==> src/rtl/cmp_seq_pkg.sv <==
// Shared definitions for the serial compare sequencer and its comparator core.
package cmp_seq_pkg;

    // Sequencer FSM encoding
    typedef enum logic [1:0] {
        IDLE  = 2'd0,
        SHIFT = 2'd1,
        DONE  = 2'd2
    } state_t;

    // One-hot result codes, ordered {L, E, G}
    localparam logic [2:0] RES_L = 3'b100;
    localparam logic [2:0] RES_E = 3'b010;
    localparam logic [2:0] RES_G = 3'b001;

endpackage

==> src/rtl/bit_serial_cmp_core.sv <==
// Bit-serial unsigned comparator core: the first differing bit pair decides
// the result, which stays sticky until the next clear.
module bit_serial_cmp_core (
    input  logic clk,
    input  logic rst,
    input  logic clr,
    input  logic bit_en,
    input  logic a,
    input  logic b,
    output logic decided,
    output logic lt,
    output logic gt
);

    logic decided_q, decided_d;
    logic lt_q, lt_d;
    logic gt_q, gt_d;

    // Next decision: clear wins, otherwise latch only the first difference seen
    always_comb begin
        decided_d = decided_q;
        lt_d      = lt_q;
        gt_d      = gt_q;
        if (clr) begin
            decided_d = 1'b0;
            lt_d      = 1'b0;
            gt_d      = 1'b0;
        end else if (bit_en && !decided_q && (a != b)) begin
            decided_d = 1'b1;
            lt_d      = b;
            gt_d      = a;
        end
    end

    // Decision registers with asynchronous active-low reset
    always_ff @(posedge clk or negedge rst) begin
        if (!rst) begin
            decided_q <= 1'b0;
            lt_q      <= 1'b0;
            gt_q      <= 1'b0;
        end else begin
            decided_q <= decided_d;
            lt_q      <= lt_d;
            gt_q      <= gt_d;
        end
    end

    assign decided = decided_q;
    assign lt      = lt_q;
    assign gt      = gt_q;

endmodule

==> src/rtl/serial_compare_sequencer.sv <==
// Captures two parallel operands and streams them MSB-first through the
// bit-serial comparator, publishing held L/E/G flags and a done pulse.
module serial_compare_sequencer
    import cmp_seq_pkg::*;
#(
    parameter int WIDTH      = 8,
    parameter int EARLY_EXIT = 1
) (
    input  logic                       clk,
    input  logic                       rst,
    input  logic                       start,
    input  logic                       abort,
    input  logic [WIDTH-1:0]           a_in,
    input  logic [WIDTH-1:0]           b_in,
    output logic                       busy,
    output logic                       done,
    output logic                       L,
    output logic                       E,
    output logic                       G,
    output logic [$clog2(WIDTH+1)-1:0] bits_used
);

    localparam int            CW      = $clog2(WIDTH + 1);
    localparam logic [CW-1:0] WIDTH_C = CW'(WIDTH);

    state_t          state_q, state_d;
    logic [WIDTH-1:0] sa_q, sa_d;
    logic [WIDTH-1:0] sb_q, sb_d;
    logic [CW-1:0]   cnt_q, cnt_d;
    logic            busy_q, busy_d;
    logic            done_q, done_d;
    logic [2:0]      res_q, res_d;
    logic [CW-1:0]   bits_used_q, bits_used_d;

    logic            core_clr;
    logic            core_bit_en;
    logic            core_decided;
    logic            core_lt;
    logic            core_gt;
    logic            diff_now;
    logic [2:0]      res_now;
    logic [CW-1:0]   consumed_now;

    bit_serial_cmp_core u_core (
        .clk     (clk),
        .rst     (rst),
        .clr     (core_clr),
        .bit_en  (core_bit_en),
        .a       (sa_q[WIDTH-1]),
        .b       (sb_q[WIDTH-1]),
        .decided (core_decided),
        .lt      (core_lt),
        .gt      (core_gt)
    );

    // Result as it would stand after consuming the bit currently at the MSB
    always_comb begin
        diff_now     = sa_q[WIDTH-1] ^ sb_q[WIDTH-1];
        consumed_now = WIDTH_C - cnt_q + CW'(1);
        res_now      = RES_E;
        if (core_decided) begin
            res_now = core_gt ? RES_G : (core_lt ? RES_L : RES_E);
        end else if (diff_now) begin
            res_now = sa_q[WIDTH-1] ? RES_G : RES_L;
        end
    end

    // FSM next-state, datapath updates and result publication
    always_comb begin
        state_d     = state_q;
        sa_d        = sa_q;
        sb_d        = sb_q;
        cnt_d       = cnt_q;
        busy_d      = busy_q;
        done_d      = 1'b0;
        res_d       = res_q;
        bits_used_d = bits_used_q;
        core_clr    = 1'b0;
        core_bit_en = 1'b0;
        case (state_q)
            IDLE, DONE: begin
                busy_d  = 1'b0;
                state_d = IDLE;
                if (start) begin
                    sa_d     = a_in;
                    sb_d     = b_in;
                    cnt_d    = WIDTH_C;
                    core_clr = 1'b1;
                    busy_d   = 1'b1;
                    state_d  = SHIFT;
                end
            end
            SHIFT: begin
                if (abort) begin
                    busy_d  = 1'b0;
                    state_d = IDLE;
                end else begin
                    core_bit_en = 1'b1;
                    sa_d        = sa_q << 1;
                    sb_d        = sb_q << 1;
                    cnt_d       = cnt_q - CW'(1);
                    if ((cnt_q == CW'(1)) ||
                        ((EARLY_EXIT != 0) && (core_decided || diff_now))) begin
                        res_d       = res_now;
                        bits_used_d = consumed_now;
                        done_d      = 1'b1;
                        busy_d      = 1'b0;
                        state_d     = DONE;
                    end
                end
            end
            default: begin
                busy_d  = 1'b0;
                state_d = IDLE;
            end
        endcase
    end

    // State, datapath and result registers with asynchronous active-low reset
    always_ff @(posedge clk or negedge rst) begin
        if (!rst) begin
            state_q     <= IDLE;
            sa_q        <= '0;
            sb_q        <= '0;
            cnt_q       <= '0;
            busy_q      <= 1'b0;
            done_q      <= 1'b0;
            res_q       <= 3'b000;
            bits_used_q <= '0;
        end else begin
            state_q     <= state_d;
            sa_q        <= sa_d;
            sb_q        <= sb_d;
            cnt_q       <= cnt_d;
            busy_q      <= busy_d;
            done_q      <= done_d;
            res_q       <= res_d;
            bits_used_q <= bits_used_d;
        end
    end

    assign busy      = busy_q;
    assign done      = done_q;
    assign L         = res_q[2];
    assign E         = res_q[1];
    assign G         = res_q[0];
    assign bits_used = bits_used_q;

endmodule

==> config.mk <==
export PLATFORM = asap7
export DESIGN_NAME = serial_compare_sequencer
export DESIGN_NICKNAME = d
export VERILOG_FILES = /design/src/rtl/cmp_seq_pkg.sv /design/src/rtl/bit_serial_cmp_core.sv /design/src/rtl/serial_compare_sequencer.sv
export SDC_FILE = /design/constraint.sdc
export NUM_CORES = 1
export LEC_CHECK = 0
export BUFFER_PORTS_ARGS = -buffer_cell BUFx2_ASAP7_75t_R
export CORE_MARGIN = 2
export CORE_UTILIZATION = 45
export CORNER = TC
export DETAILED_ROUTE_END_ITERATION = 10
export PLACE_DENSITY = 0.69
export RECOVER_POWER = 50
export SKIP_CTS_REPAIR_TIMING = 1
export SYNTH_ARGS = -nofsm -noshare
export SYNTH_HDL_FRONTEND = slang
export SYNTH_SLANG_ARGS = --single-unit
==> constraint.sdc <==
# times in ps, capacitances in fF
create_clock -name clk -period 460 [get_ports clk]
set_input_delay 23 -clock clk [delete_from_list [all_inputs] [get_ports clk]]
set_output_delay 23 -clock clk [all_outputs]
set_load 2 [all_outputs]
# Yosys cells after proc, flatten, opt, wreduce, memory -nomap -nowiden

Cells that the tools add are included.

Bits in registers: 34
Output and inout port bits: 9
Word-level logic and storage cells: 68

$add $sub $neg: 3
Eq/ne operators: 7
Mux-type cells: 34
Bitwise logic cells: 2
Reductions and logical operators: 11

Operators by type and width:

| cell                | count |
|---|---|
| $mux 8              | 4 |
| $pmux 8 s2          | 2 |
| $mux 1              | 16 |
| $mux 3              | 5 |
| $mux 4              | 2 |
| $pmux 4 s2          | 1 |
| $reduce_and 3->1    | 2 |
| $add 4x1->4 const B | 1 |
| $eq 4x1->1 const B  | 1 |
| $mux 2              | 2 |
| $ne 2x2->1 const B  | 2 |
| $pmux 2 s2          | 1 |
| $reduce_bool 2->1   | 2 |
| $sub 4x1->4 const B | 1 |
| $sub 4x4->4 const A | 1 |
| $ne 3x3->1 const B  | 1 |
| $eq 2x1->1 const B  | 1 |
| $eq 2x2->1 const B  | 1 |
| $logic_and 1x1->1   | 2 |
| $logic_not 2->1     | 1 |
| $logic_or 1x1->1    | 2 |
| $pmux 1 s2          | 1 |
| $reduce_or 2->1     | 1 |
| $logic_not 1->1     | 1 |
| 3 further kinds     | 3 |

# Logic depth before layout (Yosys ltp)

Gate-level depths: netlist (run 1).

Depth in word-level cells: 6
Gate-level depth with buffers: 7
Depth with buffers taken out: 4

# Cells and area by module

Synthesis (run 1) repeated with hierarchy kept, for this count alone.

Cell total of the unflattened synthesis: 186
Area, all modules: 26.798 um2

By module, submodules not included:

| module                   | times used | cells an instance | area each (um2) | sequential area each (um2) |
|---|---|---|---|---|
| serial_compare_sequencer | 1          | 167               | 24.130          | 11.372 |
| bit_serial_cmp_core      | 1          | 19                | 2.668           | 1.137 |

# Least setup slack after synthesis (run 1)

Ideal clock, no wire load.

Path kind: register to register
Start point: register state_q[1]
End point: register bits_used_q[2], in the netlist bits_used[2]
Setup time: 28.5 ps
Arrival time: 196.9 ps
Slack: 234.6 ps
Stages on the path, launching flop included: 8
Path through: DFFASRHQNx1 > BUFx6f > INVx2 > OR3x1 > BUFx6f > AO21x1 > BUFx6f > AOI22x1

Word-level cells in the longest chain between the ends: 2

RTL lines:

| element                           | line                            | RTL |
|---|---|---|
| from (decl)                       | serial_compare_sequencer.sv:26  | `state_t state_q, state_d;` |
| from (signal assigned)            | serial_compare_sequencer.sv:131 | `state_q <= state_d;` |
| $eq 2x1->1                        | serial_compare_sequencer.sv:80  | `case (state_q)` |
| $reduce_and 3->1 (no source line) | n/a                             |  |
| to (signal assigned)              | serial_compare_sequencer.sv:138 | `bits_used_q <= bits_used_d;` |
| to (decl)                         | serial_compare_sequencer.sv:33  | `logic [CW-1:0] bits_used_q, bits_used_d;` |

Every way passes these cells.
A chain may end at the register's enable or synchronous reset.

# Worst setup path in the final report (run 1)

Start point: register state_q[1]
End point: register res_q[1]

Word-level cells in the longest chain between the ends: 2

RTL lines:

| element                           | line                            | RTL |
|---|---|---|
| $eq 2x1->1                        | serial_compare_sequencer.sv:80  |  |
| $reduce_and 3->1 (no source line) | n/a                             |  |
| to (signal assigned)              | serial_compare_sequencer.sv:137 | `res_q <= res_d;` |
| to (decl)                         | serial_compare_sequencer.sv:32  | `logic [2:0] res_q, res_d;` |

Every way passes these cells.

==> flow_summary.toml, run 1 <==
[cells_and_area]
final_cell_count_no_fill = 302
multiInputGateArea_sq_um = 11.56
drive_gt1_frac = 0.3171
fin_nets = 265
syn2layout_area_growth_pct = 19.12
fillers = 329
regArea_sq_um = 12.51
final_util = 0.5516
antenna_cells = 0

[clocking]
cts_num_sinks = 33
cts_root_buffer = "BUFx2"
numCtsBuffers = 5
max-clock-path-buffers = 2
cts_htree_levels = 2
clkTransAtPathRegs_ps = 33
cts_tree = "built"
worstSkewPairLatency_ps = 51

[global_route]
grt_pass1_vias = 1680
grt_start_max_net_pins = 34
grt_pass1_wl_microns = 823
grt_overflow = 0
grt_use_total = 0.04532

[place]
place_congestion = 0.5337
hpwl_microns = 358
dp_cells = 289
port_buffers = 28

[synthesis]
synthTopCellsByArea = "DFFASRHQNx1 47%, AO221x1 7.1%, OA21x2 6.8%"
synth_cell_types = 27
syn_inst = 184
synth_area_per_cell_sq_um = 0.1459
yosysWarnings = 1
synth_top_cell_by_area = "DFFASRHQNx1"
async_flop_share = 1.000
synth.most_common_cell = "DFFASRHQNx1"
ys_ff_latch = 33
synth_flop_cell = "DFFASRHQNx1"
synth_commonest_cells = "33 x DFFASRHQNx1, 31 x INVx1, 18 x OA21x2"
synth_top_area_frac = 0.4661
netlist_area_sq_um = 26.84
ys_seq_area_frac = 0.4661

[power]
p_clk_frac = 0.131
p_comb_frac = 0.507
p_switching_w = 0.0001745
pwr-share-seq = 0.362
p_leak_nw = 19.38
p_sw_frac = 0.3796
vdd_ir_drop_max_v = 0.002858
power_density_mw_per_mm2 = 14380
p_int_w = 0.0002852

[die]
initial_utilization = 0.4630
die_w_microns = 11.72
die_area_sq_um = 137.4
io_pins = 29
rows = 28
core_sq_um = 57.97
die_h_microns = 11.72

[timing]
clock.fmax_ghz = 3.350
timing.setup.tns_ps = 0
rsz0062_at_grt = "no"
tightest_slew_ps = 146.0
period_share = 0.6489
slew_headroom = 0.5436
finClkSkew_ps = 4.065
fin_crit_ps = 298.5
finalSetupViolations = 0
hold_violations = 0
finalMaxSlewViolations = 0

[setup_path]
critPathArrivalTime_ps = 331
required_ps = 492
crit_path_max_fanout = 19
critPathLaunchType = "flop"
worstSetupEndpointType = "flop"
crit_type = "flop to flop"

[routing]
vias = 1897
drcViolationCount = 0
wl_microns = 508
wl_per_cell_microns = 1.682
detail_route.vias_per_cell = 6.281
drtPass1Iterations = 4
ant_nets = 0
drt_iter0_markers = 71

[run]
drv_cap = 0

[status]
status = "complete, no violations"

[hold_path]
hp-class = "input pin to flop"
==> layer usage <==
metal	track usage	routed length, microns	share of wire
M3	0.07862	225	0.44
M2	0.1075	205	0.40
M6	0	0	0
M5	0.01621	15	0.030
M7	0	0	0
M4	0.02103	61	0.12
==> final timing paths <==
kind / startpoint / endpoint / slack [ps] / cells after the start
max in group asynchronous: rst / cnt_q[2] / 420 / 2
setup / recovery: state_q[1] / res_q[1] / 162 / 5
hold / removal: a_in[5] / sa_q[5] / 5 / 3
min in group asynchronous: rst / sb_q[4] / 8 / 2
hold reg to reg: res_q[0] / res_q[0] / 56 / 1
setup reg to reg: state_q[1] / res_q[1] / 162 / 5
==> worst max-delay path: stages (launching register included) <==
cell,delay (ps)
DFFASRHQNx1,60
BUFx3,38
INVx2,14
OR3x1,74
AO21x1,66
AOI22x1,25
==> final cells by class <==
class	count	area share
sequential	33	0.3912
multi-input combinational	105	0.3616
timing repair buffer	34	0.07798
tap	56	0.05107
inverter	33	0.04651
tie	33	0.04514
clock buffer	8	0.02645
==> cell usage in the layout, fill, tap and decap left out, types with 5 or more instances in the layout <==
master,synthesis,routed
AO21x1,12,12
OA21x2,18,18
AO221x1,13,13
INVx1,31,31
NAND2x1,9,9
TIEHIx1,1,33
OA211x2,5,5
AND3x1,15,15
BUFx2,7,39
DFFASRHQNx1,33,33
==> flip-flops by register name, summed over array words and instances (netlist names) <==
name,cells
bits_used,4
busy,1
cnt_q,4
done,1
res_q,3
sa_q,8
sb_q,8
state_q,1
u_core.decided,1
u_core.gt,1
u_core.lt,1
==> power groups by stage <==
| stage | clock, W | combinational (W) | sequential [W] |
|---|---|---|---|
| after global placement | 0 | 0.000231 | 0.000169 |
| final | 0.0000602 | 0.000233 | 0.000166 |
| after detailed placement | 0 | 0.000233 | 0.000170 |
| after global routing | 0.0000643 | 0.000246 | 0.000169 |
| after floorplan | 0 | 0.000217 | 0.000163 |
| after CTS | 0.0000606 | 0.000234 | 0.000167 |
==> stage by stage <==
step / setup slack (ps) / total power, W / hold slack (ps) / area, sq um
after global routing: 147.3 / 0.0004795 / 0.04551 / 31.97
after global placement: 167.2 / 0.0004002 / 50.32 / 30.76
final: 161.5 / 0.0004598 / 4.724 / 31.97
after floorplan: 234.6 / 0.0003803 / 1.837 / 28.24
after CTS: 159.2 / 0.0004615 / -13.28 / 31.61
after detailed placement: 162.9 / 0.0004029 / 50.65 / 30.76
==> logic make-up after synthesis <==
| family | count (synthesis) | share of synthesized area |
|---|---|---|
| XOR/XNOR | 3 | 0.01793 |
| buffers and inverters | 45 | 0.1016 |
| other | 1 | 0.001630 |
| AND/OR/NAND/NOR | 40 | 0.1353 |
| flip-flops | 33 | 0.4661 |
| AO/OA/AOI/OAI | 62 | 0.2776 |
(Power assumes the default switching activity.)
==> run 2, diff against run 1 <==
--- a/config.mk
+++ b/config.mk
@@ -10,7 +10,7 @@
 export CORE_UTILIZATION = 45
 export CORNER = TC
 export DETAILED_ROUTE_END_ITERATION = 10
-export PLACE_DENSITY = 0.69
+export PLACE_DENSITY = 0.71
 export RECOVER_POWER = 50
 export SKIP_CTS_REPAIR_TIMING = 1
 export SYNTH_ARGS = -nofsm -noshare
==> constraint.sdc (replaced) <==
# times in ps, capacitances in fF
create_clock -name clk -period 270 [get_ports clk]
set_input_delay 13.5 -clock clk [delete_from_list [all_inputs] [get_ports clk]]
set_output_delay 13.5 -clock clk [all_outputs]
set_load 2 [all_outputs]
==> flow_summary.toml, run 2 (synthesis results as in run 1) <==
[power]
pwr-share-seq = 0.362
p_sw_frac = 0.3804
p_switching_w = 0.0002977
finalPower_w = 0.0007827
p_leak_nw = 21.19
p_clk_frac = 0.102
p_comb_frac = 0.536
p_int_w = 0.0004850
vdd_ir_drop_max_v = 0.004492
power_density_mw_per_mm2 = 23240

[setup_path]
crit_buf_inv = 2
crit_type = "flop to flop"
worstSetupEndpointType = "flop"
critPathLaunchType = "flop"
crit_slowest_cell = "DFFASRHQNx1"
crit_path_max_fanout = 14
path_cells = "INVx3 > BUFx3 > NAND2x1 > AO221x1 > OA21x2"
timing.critical_path.max_delay_family = "flip-flops"
required_ps = 303
critPathArrivalTime_ps = 292
max_stage_delay_ps = 88

[die]
io_pins = 29
die_w_microns = 11.72
rows = 28
initial_utilization = 0.4630
die_h_microns = 11.72
core_sq_um = 57.97
die_area_sq_um = 137.4

[cells_and_area]
antenna_cells = 0
fin_nets = 290
top_regs = "sa_q x8, sb_q x8"
fillers = 310
multiInputGateArea_sq_um = 11.56
fin_area_sq_um = 33.68
regArea_sq_um = 12.51
final_util = 0.5810
final_cell_mix = "56 x BUFx2, 33 x DFFASRHQNx1, 33 x TIEHIx1"
syn2layout_area_growth_pct = 25.47
drive_gt1_frac = 0.3778
final_common_cell = "BUFx2"

[clocking]
clkTransAtPathRegs_ps = 29
max-clock-path-buffers = 2
cts_num_sinks = 33
worstSkewPairLatency_ps = 50
numCtsBuffers = 5
cts_tree = "built"
cts_htree_levels = 2
cts_root_buffer = "BUFx2"

[routing]
ant_nets = 0
drtPass1Iterations = 4
wl_microns = 523
drcViolationCount = 0
vias = 1975
drt_iter0_markers = 92
wl_per_cell_microns = 1.604
detail_route.vias_per_cell = 6.058

[timing]
period_share = 0.9566
rsz0062_at_grt = "no"
finalMaxSlewViolations = 0
clock.fmax_ghz = 3.872
hold_violations = 0
holdWs_ps = 8.566
slew_headroom = 0.5636
fin_crit_ps = 258.3
finalSetupViolations = 0
tightest_slew_ps = 139.7
finClkSkew_ps = 3.927
timing.setup.tns_ps = 0

[place]
place_congestion = 0.5335
placed_cell_area_sq_um = 31.46
hpwl_microns = 376.1
port_buffers = 28

[global_route]
grt_pass1_wl_microns = 832
grt_pass1_vias = 1739
grt_start_max_net_pins = 34
grt_overflow = 0
grt_use_total = 0.04615

[status]
status = "complete, no violations"

[hold_path]
hp-class = "input pin to flop"

[run]
drv_cap = 0
==> run 2: changes by cell type in the layout (fill, tap and decap cells not counted) <==
cell,previous run,this run
BUFx3,1,9
BUFx8,0,1
BUFx2,39,56
BUFx10,2,0
==> run 2: power groups by stage <==
stage               registers (W)  logic (W)  clock network [W]
finish                   0.000283   0.000419          0.0000801
global placement         0.000287   0.000412                  0
CTS                      0.000284   0.000416          0.0000813
detailed placement       0.000289   0.000415                  0
floorplan                0.000278   0.000370                  0
global route             0.000288   0.000442          0.0000867
==> run 2: layer usage <==
layer / part of all wire / wire, microns / track usage
M2: 0.36 / 190 / 0.1014
M3: 0.47 / 246 / 0.08508
M4: 0.11 / 59 / 0.02336
M5: 0.050 / 26 / 0.01681
M6: 0 / 0 / 0
M7: 0 / 0 / 0
==> run 2: per-stage QoR <==
stage                     std cells  worst slack [ps]
after floorplan                 216             44.63
after global placement          297             20.80
after detailed placement        297             19.21
after CTS                       304             12.08
after global routing            326             1.141
final                           326             11.73
==> run 2: cell type report <==
class,count,share of cell area
Multi-Input combinational cell,105,0.3433
Tie cell,33,0.04286
Timing Repair Buffer,59,0.1316
Clock buffer,7,0.01818
Inverter,33,0.04416
Tap cell,56,0.04848
Sequential cell,33,0.3714
==> run 2: path summary, 6_finish.rpt <==
| kind | start | endpoint | slack (ps) | cells after the start |
|---|---|---|---|---|
| worst max-delay path | busy | sa_q[5] | 12 | 5 |
| max in group asynchronous | rst | sa_q[2] | 182 | 4 |
| min in group asynchronous | rst | bits_used[0] | 14 | 3 |
| worst max register to register | busy | sa_q[5] | 12 | 5 |
| worst min-delay path | abort | sa_q[1] | 9 | 3 |
| worst min register to register | bits_used[2] | bits_used[2] | 56 | 1 |
==> run 2: tightest hold or removal path, stage by stage <==
cell and delay [ps]:
BUFx2 18, OA31x2 25, AO21x1 20
==> run 3, diff against run 2 <==
--- a/config.mk
+++ b/config.mk
@@ -5,6 +5,7 @@
 export SDC_FILE = /design/constraint.sdc
 export NUM_CORES = 1
 export LEC_CHECK = 0
+export ABC_AREA = 1
 export BUFFER_PORTS_ARGS = -buffer_cell BUFx2_ASAP7_75t_R
 export CORE_MARGIN = 2
 export CORE_UTILIZATION = 45
==> flow_summary.toml, run 3 <==
[timing]
setup_ws_ps = 26.28
finalSetupViolations = 0
period_share = 0.9027
finalMaxSlewViolations = 0
fin_crit_ps = 243.7
slew_headroom = 0.5535
tightest_slew_ps = 142.9
finClkSkew_ps = 4.703
holdWs_ps = -0.5146
rsz0062_at_grt = "no"
hold_violations = 1
clock.fmax_ghz = 4.103
timing.setup.tns_ps = 0

[die]
initial_utilization = 0.4720
die_w_microns = 11.83
rows = 28
die_area_sq_um = 139.8
io_pins = 29
die_h_microns = 11.83
core_sq_um = 58.38

[cells_and_area]
final_common_cell = "BUFx2"
fin_area_sq_um = 33.88
final_cell_mix = "52 x BUFx2, 34 x NOR2x1, 33 x DFFASRHQNx1, 33 x TIEHIx1, 25 x NAND2x1"
fin_nets = 293
top_regs = "sa_q x8, sb_q x8"
drive_gt1_frac = 0.3114
antenna_cells = 0
fillers = 362
final_cell_count_no_fill = 329
syn2layout_area_growth_pct = 22.96

[synthesis]
synth_cell_types = 27
synth_area_per_cell_sq_um = 0.1443
synth.most_common_cell = "NOR2x1"
yosysWarnings = 1
synth_top_area_frac = 0.4540
ys_ff_latch = 33
netlist_area_sq_um = 27.56
async_flop_share = 1.000
ys_seq_area_frac = 0.4540
synth_flop_cell = "DFFASRHQNx1"
synth_top_cell_by_area = "DFFASRHQNx1"
synth_commonest_cells = "34 x NOR2x1, 33 x DFFASRHQNx1, 25 x NAND2x1"
synthTopCellsByArea = "DFFASRHQNx1 45%, NOR2x1 11%, NAND2x1 7.9%"
syn_inst = 191

[place]
dp_cells = 304
place_congestion = 0.5393
placed_cell_area_sq_um = 31.96
port_buffers = 28
place_ws_ps = 30.51
hpwl_microns = 339.7

[global_route]
grt_pass1_wl_microns = 711
grt_pass1_vias = 1561
grt_use_total = 0.03991
grt_overflow = 0
grt_start_max_net_pins = 34

[setup_path]
regToRegStartpoint = "state_q[1]"
max_stage_delay_ps = 77
path_cells = "INVx2 > NOR2x1 > NAND2x2 > NAND2x2 > BUFx6f > NOR2x1 > AO21x2"
startpoint = "state_q[1]"
worstSetupEndpointType = "flop"
critPathLaunchType = "flop"
critPathArrivalTime_ps = 277
rr_worst_depth = 7
crit_type = "flop to flop"
r2r_end = "sb_q[3]"
required_ps = 304
crit_path_max_fanout = 14
crit_slowest_cell = "DFFASRHQNx1"
timing.reg2reg.setup_slack_ps = 26

[routing]
wl_per_cell_microns = 1.331
ant_nets = 0
wl_m2_microns = 184
highest_layer = "M5"
drt_iter0_markers = 57
vias = 1739
drtPass1Iterations = 4
m4_length_microns = 30
route.m3.wl_microns = 192
drcViolationCount = 0
wl_microns = 438
detail_route.vias_per_cell = 5.286

[power]
p_switching_w = 0.0003366
power_density_mw_per_mm2 = 23270
p_sw_frac = 0.4269
p_comb_frac = 0.540
finalPower_w = 0.0007885
p_leak_nw = 20.71
p_int_w = 0.0004518
pwr-share-seq = 0.359
p_clk_frac = 0.101
vdd_ir_drop_max_v = 0.004053

[clocking]
max-clock-path-buffers = 2
cts_root_buffer = "BUFx2"
worstSkewPairLatency_ps = 51
cts_num_sinks = 33
cts_tree = "built"
numCtsBuffers = 5
cts_htree_levels = 2
clkTransAtPathRegs_ps = 30

[hold_path]
hp-class = "input pin to async pin"

[status]
violations = "negative hold slack"
status = "finished with violations"

[run]
drv_cap = 0
==> run 3: cell types whose count changed after synthesis, moves of 10 or more <==
cell,before,now
AND3x1,15,3
NAND2x1,9,25
NOR2x1,1,34
AO221x1,13,0
AO21x2,0,10
INVx1,31,19
OA21x2,18,0
==> run 3: power groups by stage <==
| stage | combinational [W] | sequential, W | clock [W] |
|---|---|---|---|
| after global routing | 0.000450 | 0.000287 | 0.0000862 |
| after floorplan | 0.000395 | 0.000281 | 0 |
| after detailed placement | 0.000425 | 0.000288 | 0 |
| after global placement | 0.000422 | 0.000287 | 0 |
| final | 0.000426 | 0.000283 | 0.0000799 |
| after CTS | 0.000425 | 0.000284 | 0.0000814 |
==> run 3: kinds of logic (layout without fill, tap and decap cells) <==
kind of cell | after synthesis | count (layout) | share of synthesized area
other | 1 | 33 | 0.001587
AO/OA/AOI/OAI | 46 | 46 | 0.1683
XOR/XNOR | 5 | 5 | 0.02963
buffers and inverters | 30 | 80 | 0.08254
flip-flops | 33 | 33 | 0.4540
AND/OR/NAND/NOR | 76 | 76 | 0.2640
==> run 3: per-stage QoR <==
step	util	hold slack (ps)
floorplan	-	-7.663
global placement	0.5475	39.05
detailed placement	0.5475	39.17
CTS	0.5579	-21.37
global route	0.5804	-0.2271
finish	0.5804	-0.5146
==> run 3: worst max-delay path by stage <==
stage	slack, ps	end
3_5_place_dp	31	res_q[0]
4_1_cts	28	sb_q[3]
2_1_floorplan	51	bits_used[1]
3_3_place_gp	33	bits_used[3]
6_report	26	sb_q[3]
5_1_grt	19	sb_q[3]
==> run 3: layout make-up <==
cell class                      count  area, sq um  area share
Sequential cell                    33        12.51      0.3692
Multi-Input combinational cell    127        12.73      0.3756
Inverter                           21       0.9623     0.02840
Clock buffer                        7       0.6124     0.01807
Tap cell                           56        1.633     0.04819
Timing Repair Buffer               52        3.995      0.1179
Tie cell                           33        1.443     0.04260
==> run 3: critical path: cells and delay by family (launching register included) <==
kind,cells,cell delay [ps]
buffers and inverters,2,47
DFF,1,77
AOI/OAI and AO/OA,1,18
and+or+nand+nor,4,81
==> run 3: per-layer routing <==
layer,vias to the layer above,GRT usage
M7,-,0
M6,0,0
M5,0,0.02167
M4,23,0.01531
M3,60,0.07001
M2,932,0.09058
M1,724,-
